The PDK used here is IHP SG13G2 with a modified .lib file: the timing, capacitance and power values were changed, while the .lef, .gds and wire RC files are unchanged. All results below are for the modified .lib, and differ from what the original PDK gives.

## src/rtl/alu_arbiter.sv

```systemverilog
// ---------------------------------------------------------------------------
// alu_arbiter
//   Shares one external combinational ALU between two requesters. A
//   round-robin arbiter grants one requester in IDLE. The granted operands
//   are captured and the ALU result is registered in EXEC. The response is
//   then presented in RESP until the consumer accepts it.
//
// Ports
//   clk, rst                 clock, asynchronous active-high reset
//   reqN_valid / reqN_ready  request handshake for requester N (N = 0, 1)
//   reqN_a, reqN_b, reqN_op  operands and ALU select (0 add,1 sub,2 and,3 or)
//   alu_a, alu_b, alu_sel    operands driven to the shared ALU
//   alu_out, alu_z           result and zero flag returned by the ALU
//   rsp_valid / rsp_ready    response handshake
//   rsp_id, rsp_data, rsp_z  requester index, result, zero flag
//   op_count                 completed responses, wraps modulo 2^CNT_W
// ---------------------------------------------------------------------------
module alu_arbiter #(
    parameter int CNT_W = 16
) (
    input  logic             clk,
    input  logic             rst,
    input  logic             req0_valid,
    output logic             req0_ready,
    input  logic [31:0]      req0_a,
    input  logic [31:0]      req0_b,
    input  logic [1:0]       req0_op,
    input  logic             req1_valid,
    output logic             req1_ready,
    input  logic [31:0]      req1_a,
    input  logic [31:0]      req1_b,
    input  logic [1:0]       req1_op,
    output logic [31:0]      alu_a,
    output logic [31:0]      alu_b,
    output logic [1:0]       alu_sel,
    input  logic [31:0]      alu_out,
    input  logic             alu_z,
    output logic             rsp_valid,
    input  logic             rsp_ready,
    output logic             rsp_id,
    output logic [31:0]      rsp_data,
    output logic             rsp_z,
    output logic [CNT_W-1:0] op_count
);

    typedef enum logic [1:0] {
        S_IDLE,
        S_EXEC,
        S_RESP
    } state_t;

    state_t           r_state;
    state_t           w_next;
    logic             r_last_grant;
    logic             r_id;
    logic [31:0]      r_a;
    logic [31:0]      r_b;
    logic [1:0]       r_op;
    logic [31:0]      r_rsp_data;
    logic             r_rsp_z;
    logic [CNT_W-1:0] r_count;
    logic             w_grant0;
    logic             w_grant1;
    logic             w_done;

    // State register
    always_ff @(posedge clk or posedge rst) begin
        if (rst) begin
            r_state <= S_IDLE;
        end else begin
            r_state <= w_next;
        end
    end

    // Next state and grants. Readies are gated by rst so they stay low
    // for the whole reset pulse, even though state is already IDLE.
    always_comb begin
        w_next   = r_state;
        w_grant0 = 1'b0;
        w_grant1 = 1'b0;
        w_done   = 1'b0;
        case (r_state)
            S_IDLE: begin
                if (!rst) begin
                    if (req0_valid && req1_valid) begin
                        // Both contend: favour the one not granted last.
                        w_grant0 = r_last_grant;
                        w_grant1 = !r_last_grant;
                    end else begin
                        w_grant0 = req0_valid;
                        w_grant1 = req1_valid;
                    end
                end
                if (w_grant0 || w_grant1) begin
                    w_next = S_EXEC;
                end
            end
            S_EXEC: begin
                w_next = S_RESP;
            end
            S_RESP: begin
                if (rsp_ready) begin
                    w_done = 1'b1;
                    w_next = S_IDLE;
                end
            end
            default: begin
                w_next = S_IDLE;
            end
        endcase
    end

    // Datapath: operand capture on grant, result capture in EXEC,
    // completion counting on response handshake.
    always_ff @(posedge clk or posedge rst) begin
        if (rst) begin
            r_last_grant <= 1'b1;
            r_id         <= 1'b0;
            r_a          <= '0;
            r_b          <= '0;
            r_op         <= '0;
            r_rsp_data   <= '0;
            r_rsp_z      <= 1'b0;
            r_count      <= '0;
        end else begin
            if (w_grant0 || w_grant1) begin
                r_a          <= w_grant1 ? req1_a  : req0_a;
                r_b          <= w_grant1 ? req1_b  : req0_b;
                r_op         <= w_grant1 ? req1_op : req0_op;
                r_id         <= w_grant1;
                r_last_grant <= w_grant1;
            end
            if (r_state == S_EXEC) begin
                r_rsp_data <= alu_out;
                r_rsp_z    <= alu_z;
            end
            if (w_done) begin
                r_count <= r_count + CNT_W'(1);
            end
        end
    end

    assign req0_ready = w_grant0;
    assign req1_ready = w_grant1;
    assign alu_a      = r_a;
    assign alu_b      = r_b;
    assign alu_sel    = r_op;
    assign rsp_valid  = (r_state == S_RESP);
    assign rsp_id     = r_id;
    assign rsp_data   = r_rsp_data;
    assign rsp_z      = r_rsp_z;
    assign op_count   = r_count;

endmodule

```

## config.mk

```make
export PLATFORM = ihp-sg13g2
export DESIGN_NAME = alu_arbiter
export DESIGN_NICKNAME = d
export VERILOG_FILES = /design/src/rtl/alu_arbiter.sv
export SDC_FILE = /design/constraint.sdc
export NUM_CORES = 1
export LEC_CHECK = 0
export BUFFER_PORTS_ARGS = -buffer_cell sg13g2_buf_4
export CORE_AREA = 20 20 182 185
export DETAILED_ROUTE_END_ITERATION = 8
export DIE_AREA = 0 0 202 205
export LIB_FILES = /design/modified/sg13g2_stdcell_typ_1p20V_25C.lib
export MAX_ROUTING_LAYER = Metal4
export PLACE_DENSITY = 0.69
export SKIP_CTS_REPAIR_TIMING = 1
export SYNTH_ARGS = -nofsm -noshare
export SYNTH_HDL_FRONTEND = slang
export SYNTH_SLANG_ARGS = --single-unit
```

## constraint.sdc

```tcl
create_clock -name clk -period 5.6 [get_ports clk]
set_clock_uncertainty 0.15 [all_clocks]
set_input_delay 0.56 -clock clk [delete_from_list [all_inputs] [get_ports clk]]
set_output_delay 0.56 -clock clk [all_outputs]
set_load 0.005 [all_outputs]
```

## ihp-sg13g2_excerpts/config.mk

```make
# Excerpt of ihp-sg13g2/config.mk
# The design's config.mk overrides what is set with ?=.
export DONT_USE_CELLS += \
sg13g2_lgcp_1 \
sg13g2_sighold \
sg13g2_slgcp_1 \
sg13g2_dfrbp_2
export IO_PLACER_V ?= Metal2
export IO_PLACER_H ?= Metal3
export MIN_ROUTING_LAYER    ?= Metal2
export MAX_ROUTING_LAYER    ?= Metal5
```

## ihp-sg13g2_excerpts/tech.lef

```lef
# Excerpt of ihp-sg13g2/lef/sg13g2_tech.lef
LAYER Metal2
  TYPE ROUTING ;
  DIRECTION VERTICAL ;
  PITCH 0.48 ;
  WIDTH 0.20 ;
END Metal2
LAYER Metal3
  TYPE ROUTING ;
  DIRECTION HORIZONTAL ;
  PITCH 0.42 ;
  WIDTH 0.20 ;
END Metal3
LAYER Metal4
  TYPE ROUTING ;
  DIRECTION VERTICAL ;
  PITCH 0.48 ;
  WIDTH 0.20 ;
END Metal4
LAYER Metal5
  TYPE ROUTING ;
  DIRECTION HORIZONTAL ;
  PITCH 0.42 ;
  WIDTH 0.20 ;
END Metal5
# Excerpt of ihp-sg13g2/lef/sg13g2_stdcell.lef
SITE CoreSite
  CLASS CORE ;
  SIZE 0.48 BY 3.78 ;
END CoreSite
```

## ihp-sg13g2_excerpts/setRC.tcl

```tcl
# Excerpt of ihp-sg13g2/setRC.tcl
# kohm/um and pF/um, for estimates until the routed wires are extracted.
set_layer_rc -layer Metal2 -resistance 2.53519E-03 -capacitance 1.69121E-04
set_layer_rc -layer Metal3 -resistance 1.54329E-03 -capacitance 1.82832E-04
set_layer_rc -layer Metal4 -resistance 6.31424E-04 -capacitance 1.66454E-04
set_layer_rc -layer Metal5 -resistance 6.84051E-04 -capacitance 8.57431E-05
set_wire_rc -signal -resistance 2.07259E-03 -capacitance 1.73072E-04
set_wire_rc -clock -resistance 2.48603E-03 -capacitance 1.44812E-04
```

## ihp-sg13g2_excerpts/modified/cells.lib

```liberty
/* modified .lib (not the original values) */
/* An excerpt, not the whole library; the values are the modified ones that the flow read. Cells:
   for some kinds of gate, the type with the most instances after synthesis of run 1. Some cells of
   the worst setup path after layout of run 1 are included. Delay tables are given for some arcs of
   that path, cut to the rows and columns near its slews and loads. Where several tables fit an
   arc's edges, the slowest sets its delay; tables that set no delay on this path are left out. The
   other tables are samples, cut to their first index points. Everything else is left out. */
/* /design/modified/sg13g2_stdcell_typ_1p20V_25C.lib (modified) */
library (sg13g2_stdcell_typ_1p20V_25C) {
  delay_model : table_lookup;
  capacitive_load_unit (1,pf);
  leakage_power_unit : "1pW";
  time_unit : "1ns";
  voltage_unit : "1V";
  nom_voltage : 1.2;
  power_lut_template (POWER_7x7ds1) {
    variable_1 : input_transition_time;
    variable_2 : total_output_net_capacitance;
  }
  lu_table_template (TIMING_DELAY_7x7ds1) {
    variable_1 : input_net_transition;
    variable_2 : total_output_net_capacitance;
  }
  power_lut_template (passive_POWER_7x1ds1) {
    variable_1 : input_transition_time;
  }
  cell (sg13g2_a22oi_1) {
    area : 10.8486;
    cell_leakage_power : 162.472;
    pin (Y) {
      direction : "output";
      function : "!((A1*A2)+(B1*B2))";
      timing () {
        related_pin : "B1";
        timing_sense : negative_unate;
        timing_type : combinational;
        when : "(A1 * !A2)";
        cell_fall (TIMING_DELAY_7x7ds1) {
          index_1 ("0.0966, 0.174, 0.3294");
          index_2 ("0.001, 0.0234");
          values ( \
            "0.0911035, 0.237685", \
            "0.113049, 0.281898", \
            "0.142734, 0.354347" \
          );
        }
      }
      internal_power () {
        related_pin : "B2";
        rise_power (POWER_7x7ds1) {
          index_1 ("0.0186, 0.0966, 0.174");
          index_2 ("0.001, 0.0234");
          values ( \
            "0.00208456, 0.0022814", \
            "0.00187124, 0.00209925", \
            "0.00191345, 0.00208361" \
          );
        }
      }
    }
    pin (A1) {
      direction : "input";
      capacitance : 0.00422091;
      rise_capacitance : 0.00418958;
      fall_capacitance : 0.00425224;
    }
    pin (A2) {
      direction : "input";
      capacitance : 0.00421014;
      rise_capacitance : 0.00428;
      fall_capacitance : 0.00414029;
    }
    pin (B1) {
      direction : "input";
      capacitance : 0.0041315;
      rise_capacitance : 0.00431807;
      fall_capacitance : 0.00394495;
    }
    pin (B2) {
      direction : "input";
      capacitance : 0.00410093;
      rise_capacitance : 0.00418715;
      fall_capacitance : 0.00401472;
    }
  }
  cell (sg13g2_and3_1) {
    area : 12.7008;
    cell_leakage_power : 111.463;
    pin (X) {
      direction : "output";
      function : "(A*B*C)";
      timing () {
        related_pin : "A";
        timing_sense : positive_unate;
        timing_type : combinational;
        cell_rise (TIMING_DELAY_7x7ds1) {
          index_1 ("0.0186, 0.0966");
          index_2 ("0.001, 0.0234, 0.039");
          values ( \
            "0.0916984, 0.168818, 0.21366", \
            "0.124134, 0.201774, 0.24691" \
          );
        }
      }
    }
    pin (A) {
      direction : "input";
      capacitance : 0.00322036;
      rise_capacitance : 0.00321132;
      fall_capacitance : 0.00322939;
    }
    pin (B) {
      direction : "input";
      capacitance : 0.0031933;
      rise_capacitance : 0.00324679;
      fall_capacitance : 0.00313981;
    }
    pin (C) {
      direction : "input";
      capacitance : 0.00320355;
      rise_capacitance : 0.00327229;
      fall_capacitance : 0.0031348;
    }
  }
  cell (sg13g2_buf_1) {
    area : 7.2576;
    cell_leakage_power : 104.801;
    pin (X) {
      direction : "output";
      function : "A";
      timing () {
        related_pin : "A";
        timing_sense : positive_unate;
        timing_type : combinational;
        cell_rise (TIMING_DELAY_7x7ds1) {
          index_1 ("0.174, 0.3294");
          index_2 ("0.0234, 0.039, 0.0648");
          values ( \
            "0.189565, 0.237921, 0.31777", \
            "0.225001, 0.273266, 0.352755" \
          );
        }
      }
    }
    pin (A) {
      direction : "input";
      capacitance : 0.00289714;
      rise_capacitance : 0.00293469;
      fall_capacitance : 0.00285958;
    }
  }
  cell (sg13g2_dfrbpq_1) {
    area : 48.9888;
    cell_leakage_power : 439.044;
    pin (Q) {
      direction : "output";
      function : "IQ";
      timing () {
        related_pin : "CLK";
        timing_sense : non_unate;
        timing_type : rising_edge;
        cell_fall (TIMING_DELAY_7x7ds1) {
          index_1 ("0.0186, 0.0966");
          index_2 ("0.001, 0.0234");
          values ( \
            "0.168171, 0.227939", \
            "0.209164, 0.26907" \
          );
        }
      }
    }
    pin (CLK) {
      direction : "input";
      capacitance : 0.00265889;
      rise_capacitance : 0.00285058;
      fall_capacitance : 0.00243526;
      internal_power () {
        rise_power (passive_POWER_7x1ds1) {
          index_1 ("0.0186, 0.0966");
          values ( \
            "0.00961072, 0.00927463" \
          );
        }
      }
    }
    pin (D) {
      direction : "input";
      capacitance : 0.00136284;
      rise_capacitance : 0.00135315;
      fall_capacitance : 0.00137253;
    }
    pin (RESET_B) {
      direction : "input";
      capacitance : 0.00488319;
      rise_capacitance : 0.00489273;
      fall_capacitance : 0.00487524;
    }
    ff (IQ,IQN) {
      clear : "RESET_B'";
      clocked_on : "CLK";
      next_state : "D";
    }
  }
  cell (sg13g2_inv_1) {
    area : 5.4432;
    cell_leakage_power : 45.3623;
    pin (Y) {
      direction : "output";
      function : "!(A)";
      timing () {
        related_pin : "A";
        timing_sense : negative_unate;
        timing_type : combinational;
        cell_rise (TIMING_DELAY_7x7ds1) {
          index_1 ("0.174, 0.3294");
          index_2 ("0.0234, 0.039, 0.0648");
          values ( \
            "0.130434, 0.171102, 0.231622", \
            "0.1726, 0.223895, 0.294274" \
          );
        }
      }
    }
    pin (A) {
      direction : "input";
      capacitance : 0.00324022;
      rise_capacitance : 0.0032987;
      fall_capacitance : 0.00318175;
    }
  }
  cell (sg13g2_mux2_1) {
    area : 18.144;
    cell_leakage_power : 179.827;
    pin (X) {
      direction : "output";
      function : "(!S*A0)+(S*A1)";
      timing () {
        related_pin : "A0";
        timing_sense : positive_unate;
        timing_type : combinational;
        cell_rise (TIMING_DELAY_7x7ds1) {
          index_1 ("0.0186, 0.0966, 0.174");
          index_2 ("0.001, 0.0234, 0.039");
          values ( \
            "0.0878716, 0.166418, 0.21579", \
            "0.127371, 0.206288, 0.255768", \
            "0.154251, 0.234161, 0.283799" \
          );
        }
      }
      internal_power () {
        related_pin : "S";
        rise_power (POWER_7x7ds1) {
          index_1 ("0.0186, 0.0966");
          index_2 ("0.001, 0.0234");
          values ( \
            "0.00825986, 0.00860621", \
            "0.00817674, 0.00850552" \
          );
        }
      }
    }
    pin (A0) {
      direction : "input";
      capacitance : 0.00386496;
      rise_capacitance : 0.00392398;
      fall_capacitance : 0.00380593;
    }
    pin (A1) {
      direction : "input";
      capacitance : 0.00400961;
      rise_capacitance : 0.00406839;
      fall_capacitance : 0.00395082;
    }
    pin (S) {
      direction : "input";
      capacitance : 0.00701993;
      rise_capacitance : 0.00708426;
      fall_capacitance : 0.0069556;
    }
  }
  cell (sg13g2_nand2_1) {
    area : 7.2576;
    cell_leakage_power : 99.9321;
    pin (Y) {
      direction : "output";
      function : "!(A*B)";
    }
    pin (A) {
      direction : "input";
      capacitance : 0.0034054;
      rise_capacitance : 0.00345462;
      fall_capacitance : 0.00335618;
    }
    pin (B) {
      direction : "input";
      capacitance : 0.00351418;
      rise_capacitance : 0.00365332;
      fall_capacitance : 0.00337504;
    }
  }
  cell (sg13g2_nand3_1) {
    area : 9.072;
    pin (Y) {
      direction : "output";
      function : "!(A*B*C)";
      timing () {
        related_pin : "B";
        timing_sense : negative_unate;
        timing_type : combinational;
        cell_fall (TIMING_DELAY_7x7ds1) {
          index_1 ("0.174, 0.3294, 0.6408");
          index_2 ("0.001, 0.0234, 0.039");
          values ( \
            "0.131154, 0.346271, 0.47561", \
            "0.162577, 0.419597, 0.558978", \
            "0.206119, 0.538137, 0.699863" \
          );
        }
      }
    }
    pin (A) {
      direction : "input";
      capacitance : 0.00339813;
      rise_capacitance : 0.00344057;
      fall_capacitance : 0.00335568;
    }
    pin (B) {
      direction : "input";
      capacitance : 0.0035512;
      rise_capacitance : 0.00367559;
      fall_capacitance : 0.0034268;
    }
    pin (C) {
      direction : "input";
      capacitance : 0.00351542;
      rise_capacitance : 0.00365829;
      fall_capacitance : 0.00337255;
    }
  }
  cell (sg13g2_nor2_1) {
    area : 7.2576;
    cell_leakage_power : 64.6803;
    pin (Y) {
      direction : "output";
      function : "!(A+B)";
    }
    pin (A) {
      direction : "input";
      capacitance : 0.0031319;
      rise_capacitance : 0.00310255;
      fall_capacitance : 0.00316126;
    }
    pin (B) {
      direction : "input";
      capacitance : 0.00300663;
      rise_capacitance : 0.00308255;
      fall_capacitance : 0.0029307;
    }
  }
  cell (sg13g2_nor3_1) {
    area : 9.072;
    pin (Y) {
      direction : "output";
      function : "!(A+B+C)";
      timing () {
        related_pin : "B";
        timing_sense : negative_unate;
        timing_type : combinational;
        cell_rise (TIMING_DELAY_7x7ds1) {
          index_1 ("0.0186, 0.0966");
          index_2 ("0.001, 0.0234");
          values ( \
            "0.105567, 0.399844", \
            "0.142795, 0.442363" \
          );
        }
      }
    }
    pin (A) {
      direction : "input";
      capacitance : 0.00310131;
      rise_capacitance : 0.00305923;
      fall_capacitance : 0.00314337;
    }
    pin (B) {
      direction : "input";
      capacitance : 0.00311293;
      rise_capacitance : 0.00310303;
      fall_capacitance : 0.00312284;
    }
    pin (C) {
      direction : "input";
      capacitance : 0.00298572;
      rise_capacitance : 0.00306547;
      fall_capacitance : 0.00290598;
    }
  }
  cell (sg13g2_o21ai_1) {
    area : 9.072;
    cell_leakage_power : 138.038;
    pin (Y) {
      direction : "output";
      function : "!((A1+A2)*B1)";
      timing () {
        related_pin : "B1";
        timing_sense : negative_unate;
        timing_type : combinational;
        when : "(!A1 * A2)";
        cell_rise (TIMING_DELAY_7x7ds1) {
          index_1 ("0.0186, 0.0966, 0.174");
          index_2 ("0.001, 0.0234, 0.039");
          values ( \
            "0.0238523, 0.0945153, 0.142097", \
            "0.0454927, 0.134003, 0.18262", \
            "0.0568862, 0.16694, 0.219538" \
          );
        }
      }
    }
    pin (A1) {
      direction : "input";
      capacitance : 0.00384357;
      rise_capacitance : 0.00394917;
      fall_capacitance : 0.00373797;
    }
    pin (A2) {
      direction : "input";
      capacitance : 0.00380828;
      rise_capacitance : 0.0040214;
      fall_capacitance : 0.00359517;
    }
    pin (B1) {
      direction : "input";
      capacitance : 0.00365898;
      rise_capacitance : 0.00376157;
      fall_capacitance : 0.00355639;
    }
  }
  cell (sg13g2_xnor2_1) {
    area : 14.5152;
    cell_leakage_power : 155.814;
    pin (Y) {
      direction : "output";
      function : "!(A^B)";
      timing () {
        related_pin : "A";
        timing_sense : non_unate;
        timing_type : combinational;
        cell_rise (TIMING_DELAY_7x7ds1) {
          index_1 ("0.0186, 0.0966, 0.174");
          index_2 ("0.001, 0.0234, 0.039");
          values ( \
            "0.0522203, 0.178958, 0.265293", \
            "0.0786603, 0.20984, 0.296524", \
            "0.0950853, 0.236512, 0.323945" \
          );
        }
      }
    }
    pin (A) {
      direction : "input";
      capacitance : 0.00562179;
      rise_capacitance : 0.00565498;
      fall_capacitance : 0.0055886;
    }
    pin (B) {
      direction : "input";
      capacitance : 0.00508831;
      rise_capacitance : 0.00510961;
      fall_capacitance : 0.00506701;
    }
  }
}
```

The following results are with the modified .lib, not the original.
# The excerpt's cells in the synthesized netlist of run 1
[synth_cells_by_type]
columns = ["lib_cell", "n", "area_um2"]
rows = [
  ["dfrbpq_1", 119, 5829.7],
  ["inv_1", 73, 397.4],
  ["a22oi_1", 66, 716.0],
  ["o21ai_1", 61, 553.4],
  ["mux2_1", 33, 598.8],
  ["buf_1", 17, 123.4],
  ["nand2_1", 16, 116.1],
  ["xnor2_1", 13, 188.7],
  ["nand3_1", 5, 45.4],
  ["nor2_1", 3, 21.8],
  ["and3_1", 2, 25.4],
  ["nor3_1", 2, 18.1],
  ["types not in the excerpt (12)", 33, 355.6],
  ["total", 443, 8989.7],
]

# Slew, load and delay along the final worst setup path of run 1
# With extracted wires. A load is pins plus wire; the timer also models wire resistance, so a delay can differ from the table's value at that load.
[layout_launch]
path_kind = "register -> register"
launch_clock_arrival_ns = 0.4551
[layout_arcs]
columns = ["lib_cell", "arc", "edge_in_out", "input_wire_delay_ns", "input_transition_ns", "fanout", "load_cap_pF", "cell_delay_ns", "out_arrival_ns"]
rows = [
  ["dfrbpq_1", "CLK to Q", "rise to fall", 0.0000, 0.0263, 3, 0.0152, 0.2100, 0.6650],
  ["nor3_1", "B to Y", "fall to rise", 0.0001, 0.0595, 3, 0.0167, 0.3334, 0.9986],
  ["nand3_1", "B to Y", "rise to fall", 0.0003, 0.3525, 4, 0.0161, 0.3424, 1.3413],
  ["inv_1", "A to Y", "fall to rise", 0.0001, 0.2616, 7, 0.0453, 0.2163, 1.5578],
  ["buf_1", "A to X", "rise to rise", 0.0005, 0.1804, 8, 0.0448, 0.2570, 1.8153],
  ["buf_1", "A to X", "rise to rise", 0.0007, 0.2085, 7, 0.0499, 0.2786, 2.0946],
  ["buf_1", "A to X", "rise to rise", 0.0016, 0.2313, 8, 0.0466, 0.2743, 2.3705],
  ["a22oi_1", "B1 to Y", "rise to fall", 0.0004, 0.2166, 1, 0.0072, 0.1713, 2.5422],
  ["o21ai_1", "B1 to Y", "fall to rise", 0.0001, 0.1243, 1, 0.0037, 0.0612, 2.6035],
]
[layout_capture]
t_arrival_ns = 2.6035
t_required_ns = 5.7616
path_slack_ns = 3.1581

The following results are with the modified .lib, not the original.
==> results of run 1 <==
metal layers:
metal,vias to the layer above,share of wire,GRT usage
Metal5,-,0,-
Metal4,0,0.022,0
Metal3,55,0.44,0.133
Metal2,2113,0.54,0.215
Metal1,2369,-,-
cells in the final DEF (no fill, tap or decap):
cell,instances
mux2_1,33
nor3_1,2
nand2b_2,1
nand3b_1,1
nor2_1,3
nand3_1,5
dfrbpq_1,119
nand2_1,16
buf_4,288
buf_1,62
xnor2_1,13
inv_1,73
xor2_1,3
o21ai_1,61
a22oi_1,66
nand2b_1,1
and3_1,2
buf_8,33
nor2b_1,1
nand4_1,5
buf_16,16
a21oi_1,8
a21o_1,1
nor4_2,1
and2_1,1
report_power, final:
part | internal (uW) | switching [uW] | total [uW]
registers | 1430 | 160 | 1590
clock network | 582 | 373 | 956
logic | 380 | 334 | 714
total | 2390 | 867 | 3260
kinds of logic after synthesis:
kind of cell / count (synthesis)
AO/OA/AOI/OAI: 136
XOR/XNOR: 16
AND/OR/NAND/NOR: 39
flip-flops: 119
buffers and inverters: 100
multiplexers: 33
cell type report:
type / count / area [sq um] / share of cell area
inverter: 73 / 397 / 0.0267
sequential: 119 / 5830 / 0.391
multi-input combinational: 224 / 2550 / 0.171
clock buffer: 58 / 1570 / 0.105
timing repair buffer: 341 / 4570 / 0.306
registers in the layout, indices dropped and copies added, names as in the netlist:
name          flops
rsp_id            1
r_last_grant      1
alu_sel           2
rsp_data         32
r_state           2
rsp_z             1
alu_a            32
op_count         16
alu_b            32
worst max-delay path by stage:
stage / startpoint / slack, ns / to / cells past startpoint
2_1_floorplan: rst / 3.04 / alu_a[0]$_DFFE_PP0P_ / 1
3_3_place_gp: rst / 2.81 / alu_a[11]$_DFFE_PP0P_ / 9
3_5_place_dp: rst / 2.70 / alu_a[13]$_DFFE_PP0P_ / 9
4_1_cts: r_state[1]$_DFFE_PP0P_ / 3.10 / req0_ready / 4
5_1_grt: r_state[1]$_DFFE_PP0P_ / 2.88 / alu_a[13]$_DFFE_PP0P_ / 8
6_report: r_state[1]$_DFFE_PP0P_ / 3.16 / alu_b[23]$_DFFE_PP0P_ / 8
worst reg2reg max path, stage by stage, from the launching register on:
cell,delay [ns]
dfrbpq_1,0.21
nor3_1,0.33
nand3_1,0.34
inv_1,0.22
buf_1,0.26
buf_1,0.28
buf_1,0.28
a22oi_1,0.17
o21ai_1,0.06
metrics by stage:
stage / util / hold slack, ns / area, sq um
6_report: 0.580 / 0.146 / 14900
5_1_grt: 0.580 / 0.107 / 14900
4_1_cts: 0.580 / 0.125 / 14900
3_5_place_dp: 0.519 / 0.155 / 13300
3_3_place_gp: 0.519 / 0.147 / 13300
2_1_floorplan: - / 0.135 / 8990
synthesized netlist by cell type:
cell	number
xor2_1	3
a21oi_1	8
a21o_1	1
nand2b_2	1
nor2_1	3
xnor2_1	13
and2_1	1
o21ai_1	61
nand3_1	5
nor3_1	2
mux2_1	33
nand3b_1	1
buf_2	9
nand2_1	16
inv_1	73
buf_1	17
nand4_1	5
and3_1	2
buf_4	1
nand2b_1	1
nor2b_1	1
nor4_2	1
dfrbpq_1	119
a22oi_1	66
==> qor.yml, run 1 <==
status:
  run_status: "finished, violations left"
  violations: "fanout limit"
sta:
  final_max_slew_viol_count: 0
  finalWorstSetupSlack_ns: 3.16
  max-slew-margin-rel: 0.738
  min_period_over_period: 0.436
  worst_pin_slew_ns: 0.656
  finalHoldViolCount: 0
  fmax_ghz: 0.410
  drv_fanout: 1
  rsz0062_at_grt: "false"
  fin_crit_ns: 2.44
  tns_ns: 0
  finalSetupViolCount: 0
clocking:
  cts_tree: "built"
  clock_path_buffers: 3
  insertion_delay_ns: 0.46
  path_clk_slew_ns: 0.03
  cts_buffers: 49
  h-tree-depth: 5
  cts_sinks: 119
  root_buffer: "buf_8"
routing:
  metal2_length_um: 14300
  vias: 4537
  metal3WireLength_um: 11500
  vias_per_cell: 5.57
  drtPass1Iterations: 4
  dr_wl_metal4_um: 576
  wl_um: 26300
  drt_iter0_markers: 174
  remaining_drc_errors: 0
  final_antenna_net_count: 0
  routedWlPerCell_um: 32.3
floorplanning:
  row_count: 42
  fp.dieW_um: 202
  start_util: 0.350
  die_area_sq_mm: 0.0414
  tap_cells: 0
  core_area_sq_mm: 0.0257
  die_y_um: 205
  io_pins: 289
logic_synthesis:
  ys_seq_area_frac: 0.648
  synth-compound-area-share: 0.151
  yosys_register_bits: 119
  synth_top_cell_by_area: "dfrbpq_1"
  ys.warnings.count: 1
  synth_cell_types: 24
  synth_fp_nets: 613
  synth_top_area_share: 0.648
  syn_avg_cell_area_sq_um: 20.3
  synth.area.mux_share: 0.0666
  synth_area_sq_mm: 0.00899
  netlist_top_cells_area: "dfrbpq_1 (65%), a22oi_1 (8.0%), mux2_1 (6.7%), o21ai_1 (6.2%), inv_1 (4.4%)"
  yosys.area_share.simple: 0.0398
  synth_comb_area_leader: "compound AO/OA/AOI/OAI gates"
  syn-instance-count: 443
  synthXorXnorAreaFrac: 0.0258
grt:
  track_usage: 0.117
  grt_pass1_wl_um: 38700
  grt_max_degree: 17
  grt_pass1_vias: 4941
  antenna_found_initial: 0
  overflow: 0
finish:
  nFillCells: 1287
  antenna_cells: 0
  stdcell_count: 815
  drive_above_1_share: 0.416
  fin_nets: 978
  syn_to_final_growth_pct: 65.8
placement:
  place_congestion: 0.784
  hpwl_um: 21900
  io_buffers: 288
  dp.cells: 757
  place_ws_ns: 2.70
worst_setup_path:
  endpoint_kind: "flip-flop"
  regToRegSetupSlack_ns: 3.16
  crit_path_max_incr_delay_ns: 0.34
  crit_buf_inv: 4
  slowest_stage: "nand3_1"
  cp.required_ns: 5.76
  r2r_cells: 8
  r2r-end: "alu_b[23]$_DFFE_PP0P_"
  critical-path-top-delay-family: "buffers and inverters"
  crit_chain: "nor3_1 > nand3_1 > inv_1 > buf_1 > buf_1 > buf_1 > a22oi_1 > o21ai_1"
  start_kind: "flip-flop"
  crit_top_cell: "buf_1"
  path_class: "reg -> reg"
  rr_startpoint: "r_state[1]$_DFFE_PP0P_"
  crit_path_max_fanout: 8
  cp_data_arrival_time_ns: 2.60
hold_path:
  hold_path_startpoint: "rsp_ready"
  whs_endpoint: "r_state[1]$_DFFE_PP0P_"
  min_path_cells: 2
  hp-class: "in -> reg"
power:
  ir_worst_vdd_mv: 2.68
  total_power_uw: 3260
  leakage_uw: 1.02
  power_per_cell_area_mw_per_mm2: 219
job:
  cap_violations: 0
Power figures use the tool's default switching activity.
==> run 2: changes to the inputs <==
Clock period 5.6 ns to 2.3 ns, I/O delays scaled along.
The following results are with the modified .lib, not the original.
==> qor.yml, run 2 (synthesis results as in run 1) <==
power:
  p_seq_frac: 0.472  # -0.016
  power_per_cell_area_mw_per_mm2: 466  # +110%
  p_switching_uw: 2260  # +160%
  p_comb_frac: 0.247  # +0.028
  clkPwrFrac: 0.282  # -0.011
  swShare: 0.273  # +0.00747
  leakage_uw: 0.849  # -16%
  p_int_uw: 6000  # +150%
  ir_worst_vdd_mv: 6.05  # +130%
finish:
  syn_to_final_growth_pct: 97.2
  fin_nets: 1150  # +18%
  antenna_cells: 0  # unchanged
  layout_common_cells: "buf_4 (292), dlygate4sd3_1 (165), dfrbpq_1 (119)"
  nFillCells: 1035  # -20%
  drive_above_1_share: 0.358  # -0.0583
  mostFrequentLayoutCell: "buf_4"
worst_setup_path:
  crit_buf_inv: 7  # +3
  startpoint: "rst"
  rr_startpoint: "r_state[1]$_DFFE_PP0P_"
  slowest_stage: "dlygate4sd3_1"
  regToRegSetupSlack_ns: 0.11  # -3.05 ns
  crit_top_cell: "buf_2"
  crit_path_max_fanout: 7  # -1
  cp_data_arrival_time_ns: 2.36  # -0.24 ns
  path_class: "in -> reg"
  crit_path_max_incr_delay_ns: 0.47  # +0.13 ns
  critical-path-top-delay-family: "buffers and inverters"
  endpoint_kind: "flip-flop"
  cp.required_ns: 2.45  # -3.31 ns
  start_kind: "input pin"
  crit_chain: "dlygate4sd3_1 > buf_4 > nor3_2 > nand3_1 > buf_2 > inv_1 > buf_2 > buf_2 > a22oi_1 > dlygate4sd3_1 > o21ai_1"
placement:
  place_ws_ns: 0.0351  # -2.66 ns
  hpwl_um: 22000  # +0.59%
  place_congestion: 0.779  # -0.65%
  io_buffers: 288  # unchanged
routing:
  vias_per_cell: 5.61  # +0.74%
  final_antenna_net_count: 0  # unchanged
  wl_um: 32100  # +22%
  drt_iter0_markers: 388  # +120%
  routedWlPerCell_um: 32.5  # +0.63%
  vias: 5535  # +22%
  remaining_drc_errors: 0  # unchanged
  drtPass1Iterations: 4  # unchanged
floorplanning:
  fp.dieW_um: 202  # unchanged
  die_area_sq_mm: 0.0414  # unchanged
  row_count: 42  # unchanged
  start_util: 0.350  # unchanged
  tap_cells: 0  # unchanged
  io_pins: 289  # unchanged
  die_y_um: 205  # unchanged
  core_area_sq_mm: 0.0257  # unchanged
grt:
  track_usage: 0.119  # +0.00120
  grt_pass1_vias: 5092  # +3.1%
  antenna_found_initial: 0  # unchanged
  grt_max_degree: 17  # unchanged
  grt_pass1_wl_um: 39500  # +2.0%
  overflow: 0  # unchanged
sta:
  finalWorstSetupSlack_ns: 0.0939  # -3.06 ns
  fin_crit_ns: 2.21
  finalSetupViolCount: 0  # unchanged
  min_period_over_period: 0.959
  worst_pin_slew_ns: 0.560  # -0.0962 ns
  max-slew-margin-rel: 0.777  # +0.0384
  finalHoldViolCount: 3  # +3
  drv_fanout: 1  # unchanged
  final_max_slew_viol_count: 0  # unchanged
  holdWs_ns: -0.0787  # -0.224 ns
  fmax_ghz: 0.453
job:
  cap_violations: 0  # unchanged
clocking:
  insertion_delay_ns: 0.46  # about the same
  cts_tree: "built"
  path_clk_slew_ns: 0.03  # about the same
  cts_buffers: 49  # unchanged
  h-tree-depth: 5  # unchanged
  clock_path_buffers: 3  # unchanged
  root_buffer: "buf_8"
  cts_sinks: 119  # unchanged
hold_path:
  hold_path_startpoint: "req0_a[30]"
  hp-class: "in -> reg"
status:
  run_status: "finished, violations left"
  violations: "hold timing, fanout limit"
[run 2: layout make-up]
type	instances	area (sq um)	share of cell area
Multi-Input combinational cell	224	2550	0.144
Inverter	73	397	0.0224
Clock buffer	58	1570	0.0885
Timing Repair Buffer	513	7380	0.416
Sequential cell	119	5830	0.329
[run 2: worst paths after layout]
path / depth (start not counted) / endpoint
worst max register to register: 9 / alu_a[8]$_DFFE_PP0P_
worst min-delay path: 3 / alu_a[30]$_DFFE_PP0P_
min in group asynchronous: 3 / alu_a[10]$_DFFE_PP0P_
max in group asynchronous: 6 / alu_b[7]$_DFFE_PP0P_
worst min register to register: 2 / alu_b[1]$_DFFE_PP0P_
worst max-delay path: 11 / alu_a[8]$_DFFE_PP0P_
[run 2: worst register-to-register path, stage by stage, from the launching register on]
cell and delay, ns:
dfrbpq_1 0.22, nor3_2 0.23, nand3_1 0.16, buf_2 0.14
inv_1 0.13, buf_2 0.20, buf_2 0.19, a22oi_1 0.11
dlygate4sd3_1 0.47, o21ai_1 0.05
[run 2: metal layers]
metal   track usage  vias up  wire [um]
Metal1            -     2713          -
Metal2        0.220     2640      18300
Metal3        0.131      182      12300
Metal4      0.00172        0       1450
Metal5            -        -          0
[run 2: power groups by stage]
stage          logic, uW  registers, uW  clock network, uW
3_5_place_dp        1790           3900                  0
4_1_cts             1800           3890               2340
5_1_grt             2220           3960               2460
2_1_floorplan        591           3800                  0
6_report            2040           3900               2330
3_3_place_gp        1760           3870                  0
[run 2: through the flow]
stage	power, uW	setup TNS, ns	cells	utilization	area [sq um]
detailed placement	5690	0	761	0.523	13400
floorplan	4390	0	443	-	8990
finish	8260	0	987	0.691	17700
global placement	5630	0	761	0.523	13400
global route	8640	-0.0870	987	0.691	17700
CTS	8030	-0.181	819	0.584	15000
==> run 3: changes to the inputs <==
Settings changed: CORE_AREA 20 20 182 185 to 20 20 163 166, DIE_AREA 0 0 202 205 to 0 0 183 186, PLACE_DENSITY 0.69 to 0.85.
The following results are with the modified .lib, not the original.
==> qor.yml, run 3 (synthesis results as in run 1) <==
floorplanning:
  start_util: 0.451  # +0.101
  die_y_um: 186  # -9.3%
  io_pins: 289  # unchanged
  die_area_sq_mm: 0.0340  # -18%
  tap_cells: 0  # unchanged
  row_count: 37  # -12%
  core_area_sq_mm: 0.0199  # -22%
  fp.dieW_um: 183  # -9.4%
job:
  cap_violations: 0  # unchanged
finish:
  layout_common_cells: "buf_4 (288), dlygate4sd3_1 (166), dfrbpq_1 (119)"
  mostFrequentLayoutCell: "buf_4"
  fin_nets: 1153  # +0.26%
  drive_above_1_share: 0.351  # -0.00714
  antenna_cells: 0  # unchanged
  final_area_sq_mm: 0.0177  # -0.17%
  syn_to_final_growth_pct: 96.9
grt:
  grt_pass1_vias: 5109  # +0.33%
  overflow: 0  # unchanged
  antenna_found_initial: 0  # unchanged
  grt_max_degree: 17  # unchanged
  track_usage: 0.152  # +0.0333
  grt_pass1_wl_um: 40500  # +2.5%
sta:
  worst_pin_slew_ns: 0.564  # +0.00432 ns
  fin_crit_ns: 2.39  # +0.184 ns
  finalSetupViolCount: 5  # +5
  fmax_ghz: 0.418  # -7.7%
  min_period_over_period: 1.04  # +0.0799
  holdWs_ns: -0.0613  # +0.0173 ns
  max-slew-margin-rel: 0.775  # -0.00172
  finalWorstSetupSlack_ns: -0.0900  # -0.184 ns
  final_max_slew_viol_count: 0  # unchanged
  drv_fanout: 1  # unchanged
  finalHoldViolCount: 3  # unchanged
routing:
  remaining_drc_errors: 0  # unchanged
  wl_um: 39300  # +23%
  routedWlPerCell_um: 39.7  # +22%
  final_antenna_net_count: 0  # unchanged
  drt_iter0_markers: 610  # +57%
  vias: 6247  # +13%
  vias_per_cell: 6.31  # +13%
  drtPass1Iterations: 5  # +1
power:
  power_per_cell_area_mw_per_mm2: 483  # +3.6%
  p_switching_uw: 2540  # +13%
  swShare: 0.297  # +0.0240
  total_power_uw: 8550  # +3.5%
  ir_worst_vdd_mv: 4.49  # -26%
  p_int_uw: 6010  # about the same
  p_comb_frac: 0.256  # +0.009
  p_seq_frac: 0.463  # -0.009
  clkPwrFrac: 0.281  # about the same
  leakage_uw: 0.400  # -53%
clocking:
  h-tree-depth: 5  # unchanged
  cts_buffers: 49  # unchanged
  clock_path_buffers: 3  # unchanged
  cts_sinks: 119  # unchanged
  insertion_delay_ns: 0.45  # about the same
  cts_tree: "built"
  root_buffer: "buf_8"
  path_clk_slew_ns: 0.03  # about the same
placement:
  io_buffers: 288  # unchanged
  place_ws_ns: 0.133  # +0.0978 ns
  hpwl_um: 22200  # +0.78%
  dpl-instance-area_sq_mm: 0.0134  # -0.28%
  place_congestion: 0.761  # -2.4%
worst_setup_path:
  crit_path_max_fanout: 7  # unchanged
  path_class: "reg -> reg"
  cp_data_arrival_time_ns: 2.54  # +0.18 ns
  endpoint_kind: "flip-flop"
  cp.required_ns: 2.45  # about the same
  start_kind: "flip-flop"
status:
  run_status: "finished, violations left"
  violations: "hold timing, fanout limit, setup timing"
hold_path:
  hp-class: "in -> reg"
[run 3: path summary, 6_finish.rpt]
check / startpoint / endpoint / slack, ns / cells past startpoint
setup / recovery: r_state[1]$_DFFE_PP0P_ / alu_a[9]$_DFFE_PP0P_ / -0.09 / 9
hold / removal: req1_b[12] / alu_b[12]$_DFFE_PP0P_ / -0.06 / 3
setup reg to reg: r_state[1]$_DFFE_PP0P_ / alu_a[9]$_DFFE_PP0P_ / -0.09 / 9
hold reg to reg: op_count[15]$_DFFE_PP0P_ / op_count[15]$_DFFE_PP0P_ / 0.16 / 1
max in group asynchronous: rst / alu_b[30]$_DFFE_PP0P_ / 0.82 / 6
min in group asynchronous: rst / alu_a[14]$_DFFE_PP0P_ / 0.43 / 3
[run 3: area by class of cell]
type                    count  area [sq um]
clock buffers              58          1570
fillers                   470          2240
inverters                  73           397
multi-input cells         224          2550
flip-flops and latches    119          5830
repair buffers            516          7350
[run 3: metrics by stage]
step / cells / TNS (ns) / util / hold slack (ns)
floorplan: 443 / 0 / - / 0.135
global placement: 764 / 0 / 0.672 / 0.146
detailed placement: 764 / 0 / 0.672 / 0.152
CTS: 822 / -0.0667 / 0.751 / -0.207
global route: 990 / -1.60 / 0.888 / -0.0661
finish: 990 / -0.208 / 0.888 / -0.0613
[run 3: critical path: stages (launching register included)]
cell and delay, ns:
dfrbpq_1 0.22, nor3_2 0.24, nand3_1 0.20, buf_1 0.15
inv_1 0.10, buf_1 0.26, buf_1 0.19, a22oi_1 0.16
dlygate4sd3_1 0.52, o21ai_1 0.05
[run 3: power by group through the flow]
stage	Clock (uW)	Sequential (uW)	Combinational [uW]
after global routing	2520	4010	2330
final	2400	3960	2190
after CTS	2350	3890	1800
after floorplan	0	3800	591
after detailed placement	0	3890	1780
after global placement	0	3870	1720
[run 3: per-layer routing]
metal / wire [um] / GRT usage
Metal3: 13800 / 0.155
Metal2: 21400 / 0.299
Metal4: 4110 / 0.00134
Metal5: 0 / -
